[config.mk]
export PLATFORM = ihp-sg13g2
export DESIGN_NAME = pd_pwr_seq_gen
export DESIGN_NICKNAME = d
export VERILOG_FILES = /design/src/rtl/pd_pwr_seq_gen.sv
export SDC_FILE = /design/constraint.sdc
export NUM_CORES = 1
export LEC_CHECK = 0
export BUFFER_PORTS_ARGS = -buffer_cell sg13g2_buf_2
export CORE_AREA = 20 20 119 122
export CTS_CLUSTER_SIZE = 7
export DETAILED_ROUTE_END_ITERATION = 10
export DIE_AREA = 0 0 139 142
export SLEW_MARGIN = 10
export SYNTH_ARGS = -nofsm -noshare
export SYNTH_HDL_FRONTEND = slang
export SYNTH_SLANG_ARGS = --single-unit
[constraint.sdc]
create_clock -name i_aon_clk -period 2 [get_ports i_aon_clk]
set_input_delay 0.5 -clock i_aon_clk [delete_from_list [all_inputs] [get_ports i_aon_clk]]
set_output_delay 0.5 -clock i_aon_clk [all_outputs]
set_load 0.02 [all_outputs]
[src/rtl/pd_pwr_seq_gen.sv]
// Power-domain control sequencer. Walks NUM_CTRL control lines one at a time
// toward an off or on target with a programmable spacing between steps.
// Supports per-step skip mask, mid-sequence reversal and a done pulse.
module pd_pwr_seq_gen #(
  parameter int                  NUM_CTRL = 5,
  parameter int                  DLY_W    = 4,
  parameter logic [NUM_CTRL-1:0] RST_VAL  = 5'b11001,
  localparam int                 IDX_W    = (NUM_CTRL > 1) ? $clog2(NUM_CTRL) : 1
) (
  input  logic                i_aon_clk,
  input  logic                i_soc_pwr_on_rst,
  input  logic                i_off_req,
  input  logic                i_on_req,
  input  logic [NUM_CTRL-1:0] i_off_tgt,
  input  logic [NUM_CTRL-1:0] i_on_tgt,
  input  logic [NUM_CTRL-1:0] i_step_en,
  input  logic [DLY_W-1:0]    i_off_delay,
  input  logic [DLY_W-1:0]    i_on_delay,
  output logic [NUM_CTRL-1:0] o_ctrl,
  output logic [1:0]          o_state,
  output logic                o_busy,
  output logic                o_done,
  output logic [IDX_W-1:0]    o_step_idx
);

  typedef enum logic [1:0] {
    IDLE_ON  = 2'b00,
    SEQ_OFF  = 2'b01,
    IDLE_OFF = 2'b10,
    SEQ_ON   = 2'b11
  } state_e;

  state_e              state_q, state_d;
  logic [NUM_CTRL-1:0] ctrl_q, ctrl_d;
  logic [NUM_CTRL-1:0] tgt_q, tgt_d;    // target of the running direction
  logic [NUM_CTRL-1:0] pend_q, pend_d;  // steps still to apply
  logic [NUM_CTRL-1:0] appl_q, appl_d;  // steps applied in this direction
  logic [DLY_W-1:0]    dly_q, dly_d;    // latched effective step spacing
  logic [DLY_W-1:0]    cnt_q, cnt_d;    // cycles left until next step
  logic                done_q, done_d;
  logic [IDX_W-1:0]    step_idx_q, step_idx_d;

  logic [DLY_W-1:0]    off_dly_eff;
  logic [DLY_W-1:0]    on_dly_eff;
  logic [IDX_W-1:0]    cur_idx;

  // Lowest set bit: the next step of an off sequence (ascending order).
  function automatic logic [IDX_W-1:0] lo_idx(input logic [NUM_CTRL-1:0] v);
    lo_idx = '0;
    for (int i = NUM_CTRL - 1; i >= 0; i--) begin
      if (v[i]) lo_idx = IDX_W'(i);
    end
  endfunction

  // Highest set bit: the next step of an on sequence (descending order).
  function automatic logic [IDX_W-1:0] hi_idx(input logic [NUM_CTRL-1:0] v);
    hi_idx = '0;
    for (int i = 0; i < NUM_CTRL; i++) begin
      if (v[i]) hi_idx = IDX_W'(i);
    end
  endfunction

  // A programmed delay of zero still spaces steps by one cycle.
  assign off_dly_eff = (i_off_delay == '0) ? DLY_W'(1) : i_off_delay;
  assign on_dly_eff  = (i_on_delay == '0) ? DLY_W'(1) : i_on_delay;

  // Next-state logic: start, reversal, step application and completion.
  always_comb begin
    state_d = state_q;
    ctrl_d  = ctrl_q;
    tgt_d   = tgt_q;
    pend_d  = pend_q;
    appl_d  = appl_q;
    dly_d   = dly_q;
    cnt_d   = cnt_q;
    done_d  = 1'b0;
    cur_idx = (state_q == SEQ_OFF) ? lo_idx(pend_q) : hi_idx(pend_q);

    unique case (state_q)
      IDLE_ON: begin
        if (i_off_req) begin
          state_d = SEQ_OFF;
          tgt_d   = i_off_tgt;
          pend_d  = i_step_en;
          appl_d  = '0;
          dly_d   = off_dly_eff;
          cnt_d   = off_dly_eff;
        end
      end
      IDLE_OFF: begin
        if (i_on_req) begin
          state_d = SEQ_ON;
          tgt_d   = i_on_tgt;
          pend_d  = i_step_en;
          appl_d  = '0;
          dly_d   = on_dly_eff;
          cnt_d   = on_dly_eff;
        end
      end
      SEQ_OFF, SEQ_ON: begin
        if (pend_q == '0) begin
          // Nothing to do (empty mask or reversal with no applied steps).
          state_d = (state_q == SEQ_OFF) ? IDLE_OFF : IDLE_ON;
          done_d  = 1'b1;
          cnt_d   = '0;
        end else if ((state_q == SEQ_OFF) && i_on_req) begin
          // Undo only what this direction already applied, newest first.
          state_d = SEQ_ON;
          tgt_d   = i_on_tgt;
          pend_d  = appl_q & i_step_en;
          appl_d  = '0;
          dly_d   = on_dly_eff;
          cnt_d   = on_dly_eff;
        end else if ((state_q == SEQ_ON) && i_off_req) begin
          state_d = SEQ_OFF;
          tgt_d   = i_off_tgt;
          pend_d  = appl_q & i_step_en;
          appl_d  = '0;
          dly_d   = off_dly_eff;
          cnt_d   = off_dly_eff;
        end else if (cnt_q == DLY_W'(1)) begin
          ctrl_d[cur_idx] = tgt_q[cur_idx];
          pend_d[cur_idx] = 1'b0;
          appl_d[cur_idx] = 1'b1;
          cnt_d           = dly_q;
          if (pend_d == '0) begin
            state_d = (state_q == SEQ_OFF) ? IDLE_OFF : IDLE_ON;
            done_d  = 1'b1;
            cnt_d   = '0;
          end
        end else begin
          cnt_d = cnt_q - DLY_W'(1);
        end
      end
    endcase

    if (state_d == SEQ_OFF) begin
      step_idx_d = lo_idx(pend_d);
    end else if (state_d == SEQ_ON) begin
      step_idx_d = hi_idx(pend_d);
    end else begin
      step_idx_d = '0;
    end
  end

  // State and output registers; reset overrides any request or sequence.
  always_ff @(posedge i_aon_clk) begin
    if (i_soc_pwr_on_rst) begin
      state_q    <= IDLE_ON;
      ctrl_q     <= RST_VAL;
      tgt_q      <= '0;
      pend_q     <= '0;
      appl_q     <= '0;
      dly_q      <= DLY_W'(1);
      cnt_q      <= '0;
      done_q     <= 1'b0;
      step_idx_q <= '0;
    end else begin
      state_q    <= state_d;
      ctrl_q     <= ctrl_d;
      tgt_q      <= tgt_d;
      pend_q     <= pend_d;
      appl_q     <= appl_d;
      dly_q      <= dly_d;
      cnt_q      <= cnt_d;
      done_q     <= done_d;
      step_idx_q <= step_idx_d;
    end
  end

  assign o_ctrl     = ctrl_q;
  assign o_state    = state_q;
  assign o_busy     = (state_q == SEQ_OFF) || (state_q == SEQ_ON);
  assign o_done     = done_q;
  assign o_step_idx = step_idx_q;

endmodule

==> flow_summary_export.csv, run 1 <==
group,metric,value,unit
logic_synthesis,synthTopCellsByArea,"dfrbpq_1 (39%), mux2_1 (8.9%), nor2_1 (6.6%)",
clock_tree,holdBufCountCts,0,
detailed_routing,dr.pass1.iters,4,
detailed_routing,drt-initial-drc-count,75,
power,p_leak,315.7,nW
power,power_density,478.0,mW/mm2
clock_tree,clk_latency,0.23,ns
detailed_routing,antenna_left,0,
grt,overflow,0,
placement,dpl_worst_slack,0.3325,ns
floorplan,start_util,44.41,%
critical_path,arrival,1.66,ns
sta,period_share,78.62,%
job,cap_violations,0,
sta,period_minus_slack,1.572,ns
layout,area_growth,15.50,%
sta,max_slew_margin,86.59,%
logic_synthesis,yosysTopAreaCell,"dfrbpq_1",
logic_synthesis,yosys_warnings,1,
clock_tree,cts-buffers-inserted,9,
critical_path,required,2.09,ns
logic_synthesis,synth_top_area_share,38.78,%
grt,grt_pass1_wl,13540,um
power,vdd_drop_max,0.003753,V
detailed_routing,avgRoutedWirePerCell,22.24,um
clock_tree,cts_sinks,34,
critical_path,endpoint_kind,"flip-flop",
floorplan,core.rowCount,26,
clock_tree,cts-root-buf,"buf_4",
grt,grt_usage,6.143,%
outcome,status,"finished clean",
layout,most-common-layout-cells,"nor2_1 (39), buf_2 (38), dfrbpq_1 (34), tiehi (34), nand2_1 (31)",
logic_synthesis,synth_cell_types,36,
clock_tree,ctsLongestPathBuffers,2,
layout,drive_above_1_share,14.47,%
grt,grt_start_max_net_pins,9,
detailed_routing,vias,2232,
clock_tree,cts_tree,"done",
layout,final_nets,403,
floorplan,tap_cells,0,
logic_synthesis,ys_seq_elements,34,
grt,antenna_found_initial,0,
sta,slew_viol_final,0,
sta,setup_tns,0,ns
placement,dp.final_hpwl,6737,um
sta,max_freq,636.0,MHz
clock_tree,cts_resized,0,
layout,diodes,0,
detailed_routing,avgViaCountPerCell,5.874,
critical_path,worstSetupPathType,"reg2reg",
detailed_routing,routed_wl,8451,um
logic_synthesis,ys_seq_area_share,38.78,%
worst_hold_path,hold_path_class,"reg2reg",
sta,hold_viol_final,0,
placement,io_buffers,38,
floorplan,die_w,139,um
detailed_routing,drc,0,
floorplan,die_h,142,um
sta,tightest_slew,0.3361,ns
sta,finalWorstSetupSlack,0.4276,ns
floorplan,core_area,0.009671,mm2
logic_synthesis,synthCells,297,
clock_tree,cts_max_level,3,
floorplan,num_io_pins,39,
floorplan,dieArea,0.01974,mm2
clock_tree,clkSlewWorstSetupHoldPaths,0.04,ns
sta,drv_fanout,0,
logic_synthesis,syn-cell-area,0.004295,mm2
logic_synthesis,postSynthAreaPerCell,14.46,um2
layout,fillers,569,
layout,final_common_cell,"nor2_1",
sta,rsz0062_at_grt,"no",
critical_path,crit_fanout,8,
grt,grt_pass1_vias,2268,
critical_path,critPathLaunchType,"flip-flop",
sta,skew,0.008140,ns
sta,setup_viol,0,
clock_tree,cts_setup_buffers,0,
placement,place_congestion,0.5176,
[where the power goes]
| group | total [mW] | internal, mW | switching [mW] |
|---|---|---|---|
| Clock | 0.343 | 0.174 | 0.170 |
| Combinational | 0.877 | 0.387 | 0.490 |
| Sequential | 1.15 | 1.08 | 0.0693 |
[registers in the layout (all words and copies together) (netlist names)]
name	cells
appl_q	5
cnt_q	4
dly_q	4
o_ctrl	5
o_done	1
o_state	2
o_step_idx	3
pend_q	5
tgt_q	5
[worst max-delay path: stages, from the launching register on]
cell	delay, ns
dfrbpq_1	0.24
buf_1	0.16
nor3_2	0.07
a21oi_2	0.15
buf_1	0.21
a21o_1	0.24
buf_1	0.20
nor2_1	0.06
nor3_1	0.11
[final timing paths]
path	startpoint	to	slack [ns]	cells after the start
max	pend_q[4]	dly_q[2]	0.43	8
max reg2reg	pend_q[4]	dly_q[2]	0.43	8
min	appl_q[0]	appl_q[0]	0.29	2
min reg2reg	appl_q[0]	appl_q[0]	0.29	2
[metal layers]
metal	up-vias	wire [um]	part of all wire, %	GRT usage (%)
Metal1	1193	-	-	-
Metal2	1015	4252	50	14.65
Metal3	24	4060	48	10.46
Metal4	0	137	1.6	0
Metal5	-	0	0	0
[through the flow]
step	util [%]	power (mW)	instance area [um2]	hold WS, ns	std cells
detailed placement	49.61	2.024	4797	0.2795	365
global route	51.29	2.509	4961	0.3086	380
global placement	49.61	2.026	4797	0.2847	365
CTS	51.29	2.377	4961	0.2914	380
floorplan	-	1.862	4534	0.2634	330
finish	51.29	2.371	4961	0.2876	380
[cell usage after synthesis (all sizes together)]
master,n
a21o,10
a21oi,15
a221oi,6
a22oi,5
and2,9
and3,2
and4,1
buf,20
dfrbpq,34
inv,13
mux2,23
nand2,31
nand2b,7
nand3,12
nand4,6
nor2,39
nor2b,3
nor3,27
nor4,4
o21ai,18
or2,1
or3,5
or4,2
tiehi,1
xnor2,1
xor2,2
[cells by family (layout without fill, tap and decap cells)]
group           after synthesis  after routing  synth area share (%)
simple gates                149            149                 30.42
buf+inv                      33             83                 6.464
flops                        34             34                 38.78
xor+xnor                      3              3                 1.014
other cells                   1             34                0.1690
compound gates               54             54                 13.35
mux                          23             23                 9.802
[final cells by class]
class | count | area (um2) | share of cell area [%]
clock inverters | 6 | 32.66 | 0.6584
clock buffers | 9 | 130.6 | 2.634
tie cells | 34 | 246.8 | 4.974
flip-flops and latches | 34 | 1666 | 33.58
repair buffers | 55 | 468.1 | 9.437
inverters | 13 | 72.58 | 1.463
multi-input cells | 229 | 2344 | 47.26
No activity file was read; power rests on OpenSTA's default activity.
==> run 2, diff against run 1 <==
ABC_AREA = 1   (was default)
CORE_AREA = 20 20 115 118   (was 20 20 119 122)
DIE_AREA = 0 0 135 138   (was 0 0 139 142)
PLACE_DENSITY = 0.68   (was default)
clock period = 1.4 ns   (was 2 ns; I/O delays follow)
==> flow_summary_export.csv, run 2 <==
group,metric,value,unit
layout,area_growth,40.29,%
worst_hold_path,worstHoldPathCells,2,
floorplan,die_w,135,um
logic_synthesis,ys_seq_elements,34,
outcome,violations,"negative setup slack",
logic_synthesis,synthCells,313,
floorplan,num_io_pins,39,
critical_path,cp_common_cell,"nand2_2",
logic_synthesis,yosysTopAreaCell,"dfrbpq_1",
grt,use_metal3,10.98,%
detailed_routing,avgViaCountPerCell,5.287,
detailed_routing,drt-initial-drc-count,140,
logic_synthesis,netlist_top_cells_count,"inv_1 (44), nand2_1 (40), nor2_1 (39)",
power,switchingPower,1.070,mW
power,intPower,2.294,mW
sta,finalWorstSetupSlack,-0.1564,ns
layout,final_nets,510,
clock_tree,cts-buffers-inserted,9,
detailed_routing,routed_wl,9291,um
grt,grt_pass1_wl,15060,um
floorplan,start_util,44.35,%
critical_path,ff2ff_path_depth,18,
logic_synthesis,synth_most_common_cell,"inv_1",
grt,top_usage_layer,"Metal2",
clock_tree,clkSlewWorstSetupHoldPaths,0.04,ns
floorplan,die_h,138,um
sta,period_share,111.2,%
critical_path,arrival,1.65,ns
detailed_routing,dr.pass1.iters,4,
sta,hold_viol_final,0,
placement,dpl.cell_count,456,
layout,drive_above_1_share,23.00,%
job,cap_violations,0,
critical_path,endpoint_kind,"flip-flop",
floorplan,dieArea,0.01863,mm2
outcome,status,"finished with violations",
power,seqPwrFrac,46.6,%
layout,final_common_cell,"buf_1",
critical_path,crit_fanout,4,
critical_path,critPathLaunchType,"flip-flop",
worst_hold_path,hold_path_class,"reg2reg",
sta,drv_fanout,0,
sta,period_minus_slack,1.556,ns
logic_synthesis,ys_seq_area_share,42.04,%
critical_path,worst-path-buf-inv,3,
layout,diodes,0,
logic_synthesis,synth_cell_types,28,
grt,grt_usage,7.134,%
power,p_comb_share,39.0,%
clock_tree,clk_latency,0.22,ns
placement,place_congestion,0.5083,
sta,setup_viol,14,
placement,dp.final_hpwl,7313,um
grt,grt_pass1_vias,2620,
sta,tightest_slew,0.2145,ns
logic_synthesis,yosys_warnings,1,
floorplan,core.rowCount,25,
power,clockPowerShare,14.4,%
critical_path,worstSetupPathType,"reg2reg",
logic_synthesis,synthTopCellsByArea,"dfrbpq_1 (42%), a21oi_1 (8.7%), o21ai_1 (8.2%)",
layout,final_util,62.21,%
clock_tree,ctsLongestPathBuffers,2,
critical_path,cp.depth,18,
clock_tree,cts-root-buf,"buf_4",
critical_path,path_cells,"inv_4, nand2_2, inv_2, nand2_1, o21ai_1, buf_1, nand2_2, nor2_2, o21ai_1, nor2_2, nand2_2, nand2_1, nand3_1, nand2_2, nand2_2, nand2_2, nand4_1, a21oi_1",
sta,rsz0062_at_grt,"yes",
detailed_routing,avgRoutedWirePerCell,19.08,um
sta,holdWs,0.2931,ns
critical_path,crit_slowest_cell,"dfrbpq_2",
power,vdd_drop_max,0.007762,V
floorplan,core_area,0.008936,mm2
critical_path,path_delay_family,"simple AND/OR/NAND/NOR gates",
clock_tree,cts_max_level,3,
sta,max_slew_margin,91.45,%
power,p_leak,229.0,nW
logic_synthesis,postSynthAreaPerCell,12.66,um2
detailed_routing,antenna_left,0,
logic_synthesis,synth_top_flop_cell,"dfrbpq_1",
grt,use_metal4,0.2714,%
grt,antenna_found_initial,0,
detailed_routing,vias,2575,
critical_path,required,1.50,ns
grt,metal2_usage,18.06,%
grt,grt_start_max_net_pins,9,
placement,io_buffers,38,
power,sw_frac_of_total,31.80,%
floorplan,tap_cells,0,
layout,layout.cells.non_filler,487,
clock_tree,cts_tree,"done",
sta,skew,0.006325,ns
power,power_density,605.2,mW/mm2
logic_synthesis,synth_top_area_share,42.04,%
logic_synthesis,syn-cell-area,0.003963,mm2
detailed_routing,drc,0,
clock_tree,cts_sinks,34,
sta,slew_viol_final,0,
sta,max_freq,642.5,MHz
critical_path,cp_slowest_stage_delay,0.20,ns
layout,most-common-layout-cells,"buf_1 (80), inv_1 (50), buf_2 (47), o21ai_1 (36), tiehi (34)",
grt,overflow,0,
## run 2: through the flow
stage	instance area [um2]	total power, mW	setup slack [ns]	TNS (ns)
after CTS	5460	3.320	-0.09194	-0.5955
after global routing	5559	3.580	-0.3463	-4.206
after global placement	5115	2.709	-0.1559	-0.9871
final	5559	3.365	-0.1564	-1.209
after detailed placement	5115	2.724	-0.1717	-2.161
after floorplan	4228	2.281	-0.1066	-0.2632
## run 2: worst register-to-register path: stages, from the launching register on
cell and delay (ns):
dfrbpq_2 0.20, inv_4 0.03, nand2_2 0.07, inv_2 0.06, nand2_1 0.05, o21ai_1 0.06, buf_1 0.11, nand2_2 0.08
nor2_2 0.07, o21ai_1 0.07, nor2_2 0.10, nand2_2 0.07, nand2_1 0.04, nand3_1 0.08, nand2_2 0.06, nand2_2 0.05
nand2_2 0.05, nand4_1 0.11, a21oi_1 0.08
## run 2: routing by layer
| layer | vias to the layer above | routed length, um | part of all wire (%) |
|---|---|---|---|
| Metal5 | - | 0 | 0 |
| Metal4 | 0 | 609 | 6.6 |
| Metal3 | 95 | 3799 | 41 |
| Metal2 | 1114 | 4882 | 53 |
| Metal1 | 1366 | - | - |
## run 2: area by class of cell
class / instances / area (um2)
fillers: 534 / 3377
multi-input cells: 222 / 2105
flip-flops and latches: 34 / 1669
repair buffers: 132 / 1089
inverters: 50 / 286.7
tie cells: 34 / 246.8
clock buffers: 9 / 130.6
clock inverters: 6 / 32.66
## run 2: final timing paths
kind | endpoint | start | slack, ns
setup / recovery | o_step_idx[0] | o_state[1] | -0.16
hold / removal | appl_q[1] | appl_q[1] | 0.29
setup reg to reg | o_step_idx[0] | o_state[1] | -0.16
hold reg to reg | appl_q[1] | appl_q[1] | 0.29
## run 2: power by group through the flow
stage,registers [mW],logic [mW],clock network (mW)
2_1_floorplan,1.60,0.679,0
3_3_place_gp,1.58,1.13,0
3_5_place_dp,1.58,1.14,0
4_1_cts,1.57,1.25,0.502
5_1_grt,1.58,1.46,0.540
6_report,1.57,1.31,0.483
## run 2: cell families after synthesis
logic type | share of synthesized area (%)
XOR/XNOR | 0.3663
buffers and inverters | 8.380
other | 0.1832
flip-flops | 42.04
AO/OA/AOI/OAI | 21.33
AND/OR/NAND/NOR | 27.70
## run 2: repair_timing
action                                  4_1_cts  5_1_grt
endpoints found under the setup margin       29       33
hold buffers                                  0        0
pin swaps                                    10       10
resized for setup                            20       15
setup buffers                                12        4
==> run 3, diff against run 2 <==
RECOVER_POWER = 100   (was default)
==> flow_summary_export.csv, run 3 (synthesized netlist as in run 2, its figures left out) <==
group,metric,value,unit
critical_path,r2r_start,"o_state[1]",
layout,final_common_cell,"buf_1",
critical_path,endpoint_kind,"flip-flop",
sta,rsz0062_at_grt,"yes",
critical_path,critPathLaunchType,"flip-flop",
clock_tree,cts_tree,"done",
layout,final_util,61.97,%
clock_tree,clkSlewWorstSetupHoldPaths,0.04,ns
outcome,violations,"negative setup slack",
floorplan,dieArea,0.01863,mm2
layout,area_growth,39.74,%
detailed_routing,avgViaCountPerCell,5.281,
detailed_routing,avgRoutedWirePerCell,19.05,um
placement,dp.final_hpwl,7313,um
worst_hold_path,hold_end,"appl_q[1]",
floorplan,die_w,135,um
detailed_routing,drc,0,
sta,tightest_slew,0.2156,ns
detailed_routing,vias,2572,
sta,period_minus_slack,1.558,ns
grt,grt_usage,7.134,%
clock_tree,cts_sinks,34,
power,power,3.359,mW
critical_path,crit_fanout,4,
critical_path,worstSetupPathType,"reg2reg",
critical_path,ff2ff_path_depth,17,
detailed_routing,antenna_left,0,
grt,grt_pass1_vias,2620,
grt,grt_start_max_net_pins,9,
floorplan,num_io_pins,39,
job,cap_violations,0,
sta,drv_fanout,0,
power,power_density,606.6,mW/mm2
worst_hold_path,worstHoldStart,"appl_q[1]",
layout,final_nets,510,
outcome,status,"finished with violations",
layout,layout.cells.non_filler,487,
critical_path,required,1.50,ns
sta,hold_viol_final,0,
sta,skew,0.006963,ns
placement,dpl.cell_count,456,
critical_path,rrSetupSlack,-0.16,ns
power,vdd_drop_max,0.007748,V
clock_tree,ctsLongestPathBuffers,2,
sta,max_slew_margin,91.40,%
floorplan,tap_cells,0,
floorplan,core_area,0.008936,mm2
grt,grt_pass1_wl,15060,um
detailed_routing,route.metal3.wl,3759,um
critical_path,arrival,1.65,ns
power,clockPowerShare,14.4,%
critical_path,reg2reg_to,"o_step_idx[0]",
worst_hold_path,worstHoldPathCells,2,
detailed_routing,metal2_length,4956,um
power,switchingPower,1.072,mW
layout,diodes,0,
sta,finalWorstSetupSlack,-0.1582,ns
sta,slew_viol_final,0,
detailed_routing,routed_wl,9275,um
placement,io_buffers,38,
layout,most-common-layout-cells,"buf_1 (92), inv_1 (50), o21ai_1 (36), buf_2 (35), tiehi (34)",
detailed_routing,highest_layer,"Metal5",
power,p_leak,228.5,nW
detailed_routing,wl_metal4,547,um
power,sw_frac_of_total,31.90,%
grt,antenna_found_initial,0,
layout,drive_above_1_share,20.53,%
placement,place_congestion,0.5083,
detailed_routing,dr.pass1.iters,4,
floorplan,die_h,138,um
sta,period_share,111.3,%
power,p_comb_share,38.9,%
detailed_routing,drt-initial-drc-count,138,
power,seqPwrFrac,46.7,%
clock_tree,cts_max_level,3,
power,intPower,2.287,mW
floorplan,start_util,44.35,%
floorplan,core.rowCount,25,
grt,overflow,0,
clock_tree,clk_latency,0.22,ns
clock_tree,cts-root-buf,"buf_4",
sta,setup_viol,14,
clock_tree,cts-buffers-inserted,9,
sta,max_freq,641.8,MHz
worst_hold_path,hold_path_class,"reg2reg",
## run 3: worst max-delay path by stage
stage	from	end	cells past startpoint
5_1_grt	o_state[1]	o_step_idx[0]	17
4_1_cts	o_state[1]	o_step_idx[0]	16
2_1_floorplan	o_state[0]	o_step_idx[0]	16
6_report	o_state[1]	o_step_idx[0]	17
3_3_place_gp	pend_q[0]	o_step_idx[0]	13
3_5_place_dp	i_off_req	o_step_idx[0]	11
## run 3: final cells by class
type	count	area (um2)
multi-input cells	222	2105
fillers	538	3398
repair buffers	132	1067
tie cells	34	246.8
flip-flops and latches	34	1669
clock buffers	9	130.6
clock inverters	6	32.66
inverters	50	286.7
## run 3: routing by layer
metal,vias up,track usage [%]
Metal4,2,0.2714
Metal1,1365,-
Metal3,88,10.98
Metal5,-,0
Metal2,1117,18.06
## run 3: critical path: stages (launching register included)
cell      delay (ns)
dfrbpq_2        0.20
inv_4           0.03
nand2_2         0.05
nand2_2         0.06
o21ai_1         0.12
buf_1           0.11
nand2_2         0.08
nor2_2          0.07
o21ai_1         0.07
nor2_2          0.10
nand2_2         0.07
nand2_1         0.04
nand3_1         0.08
nand2_2         0.06
nand2_2         0.05
nand2_2         0.05
nand4_1         0.11
a21oi_1         0.08
## run 3: stage by stage
step | worst slack (ns) | hold slack, ns | setup TNS, ns | cell area [um2]
final | -0.1582 | 0.2912 | -1.230 | 5538
after detailed placement | -0.1717 | 0.2756 | -2.161 | 5115
after global routing | -0.3463 | 0.3019 | -4.206 | 5538
after global placement | -0.1559 | 0.2780 | -0.9871 | 5115
after CTS | -0.09194 | 0.2886 | -0.5955 | 5460
after floorplan | -0.1066 | 0.2618 | -0.2632 | 4228
## run 3: power groups by stage
stage | Combinational, mW | Clock [mW] | Sequential (mW)
after global routing | 1.46 | 0.540 | 1.58
final | 1.31 | 0.484 | 1.57
after detailed placement | 1.14 | 0 | 1.58
after floorplan | 0.679 | 0 | 1.60
after global placement | 1.13 | 0 | 1.58
after CTS | 1.25 | 0.502 | 1.57
## run 3: repair_timing
action / in CTS / in global routing
gates cloned: 0 / 0
hold endpoints to repair: 0 / 0
setup buffers: 12 / 4
resized for setup: 20 / 15
setup endpoints to repair: 29 / 33
hold buffers: 0 / 0
pin swaps: 10 / 10
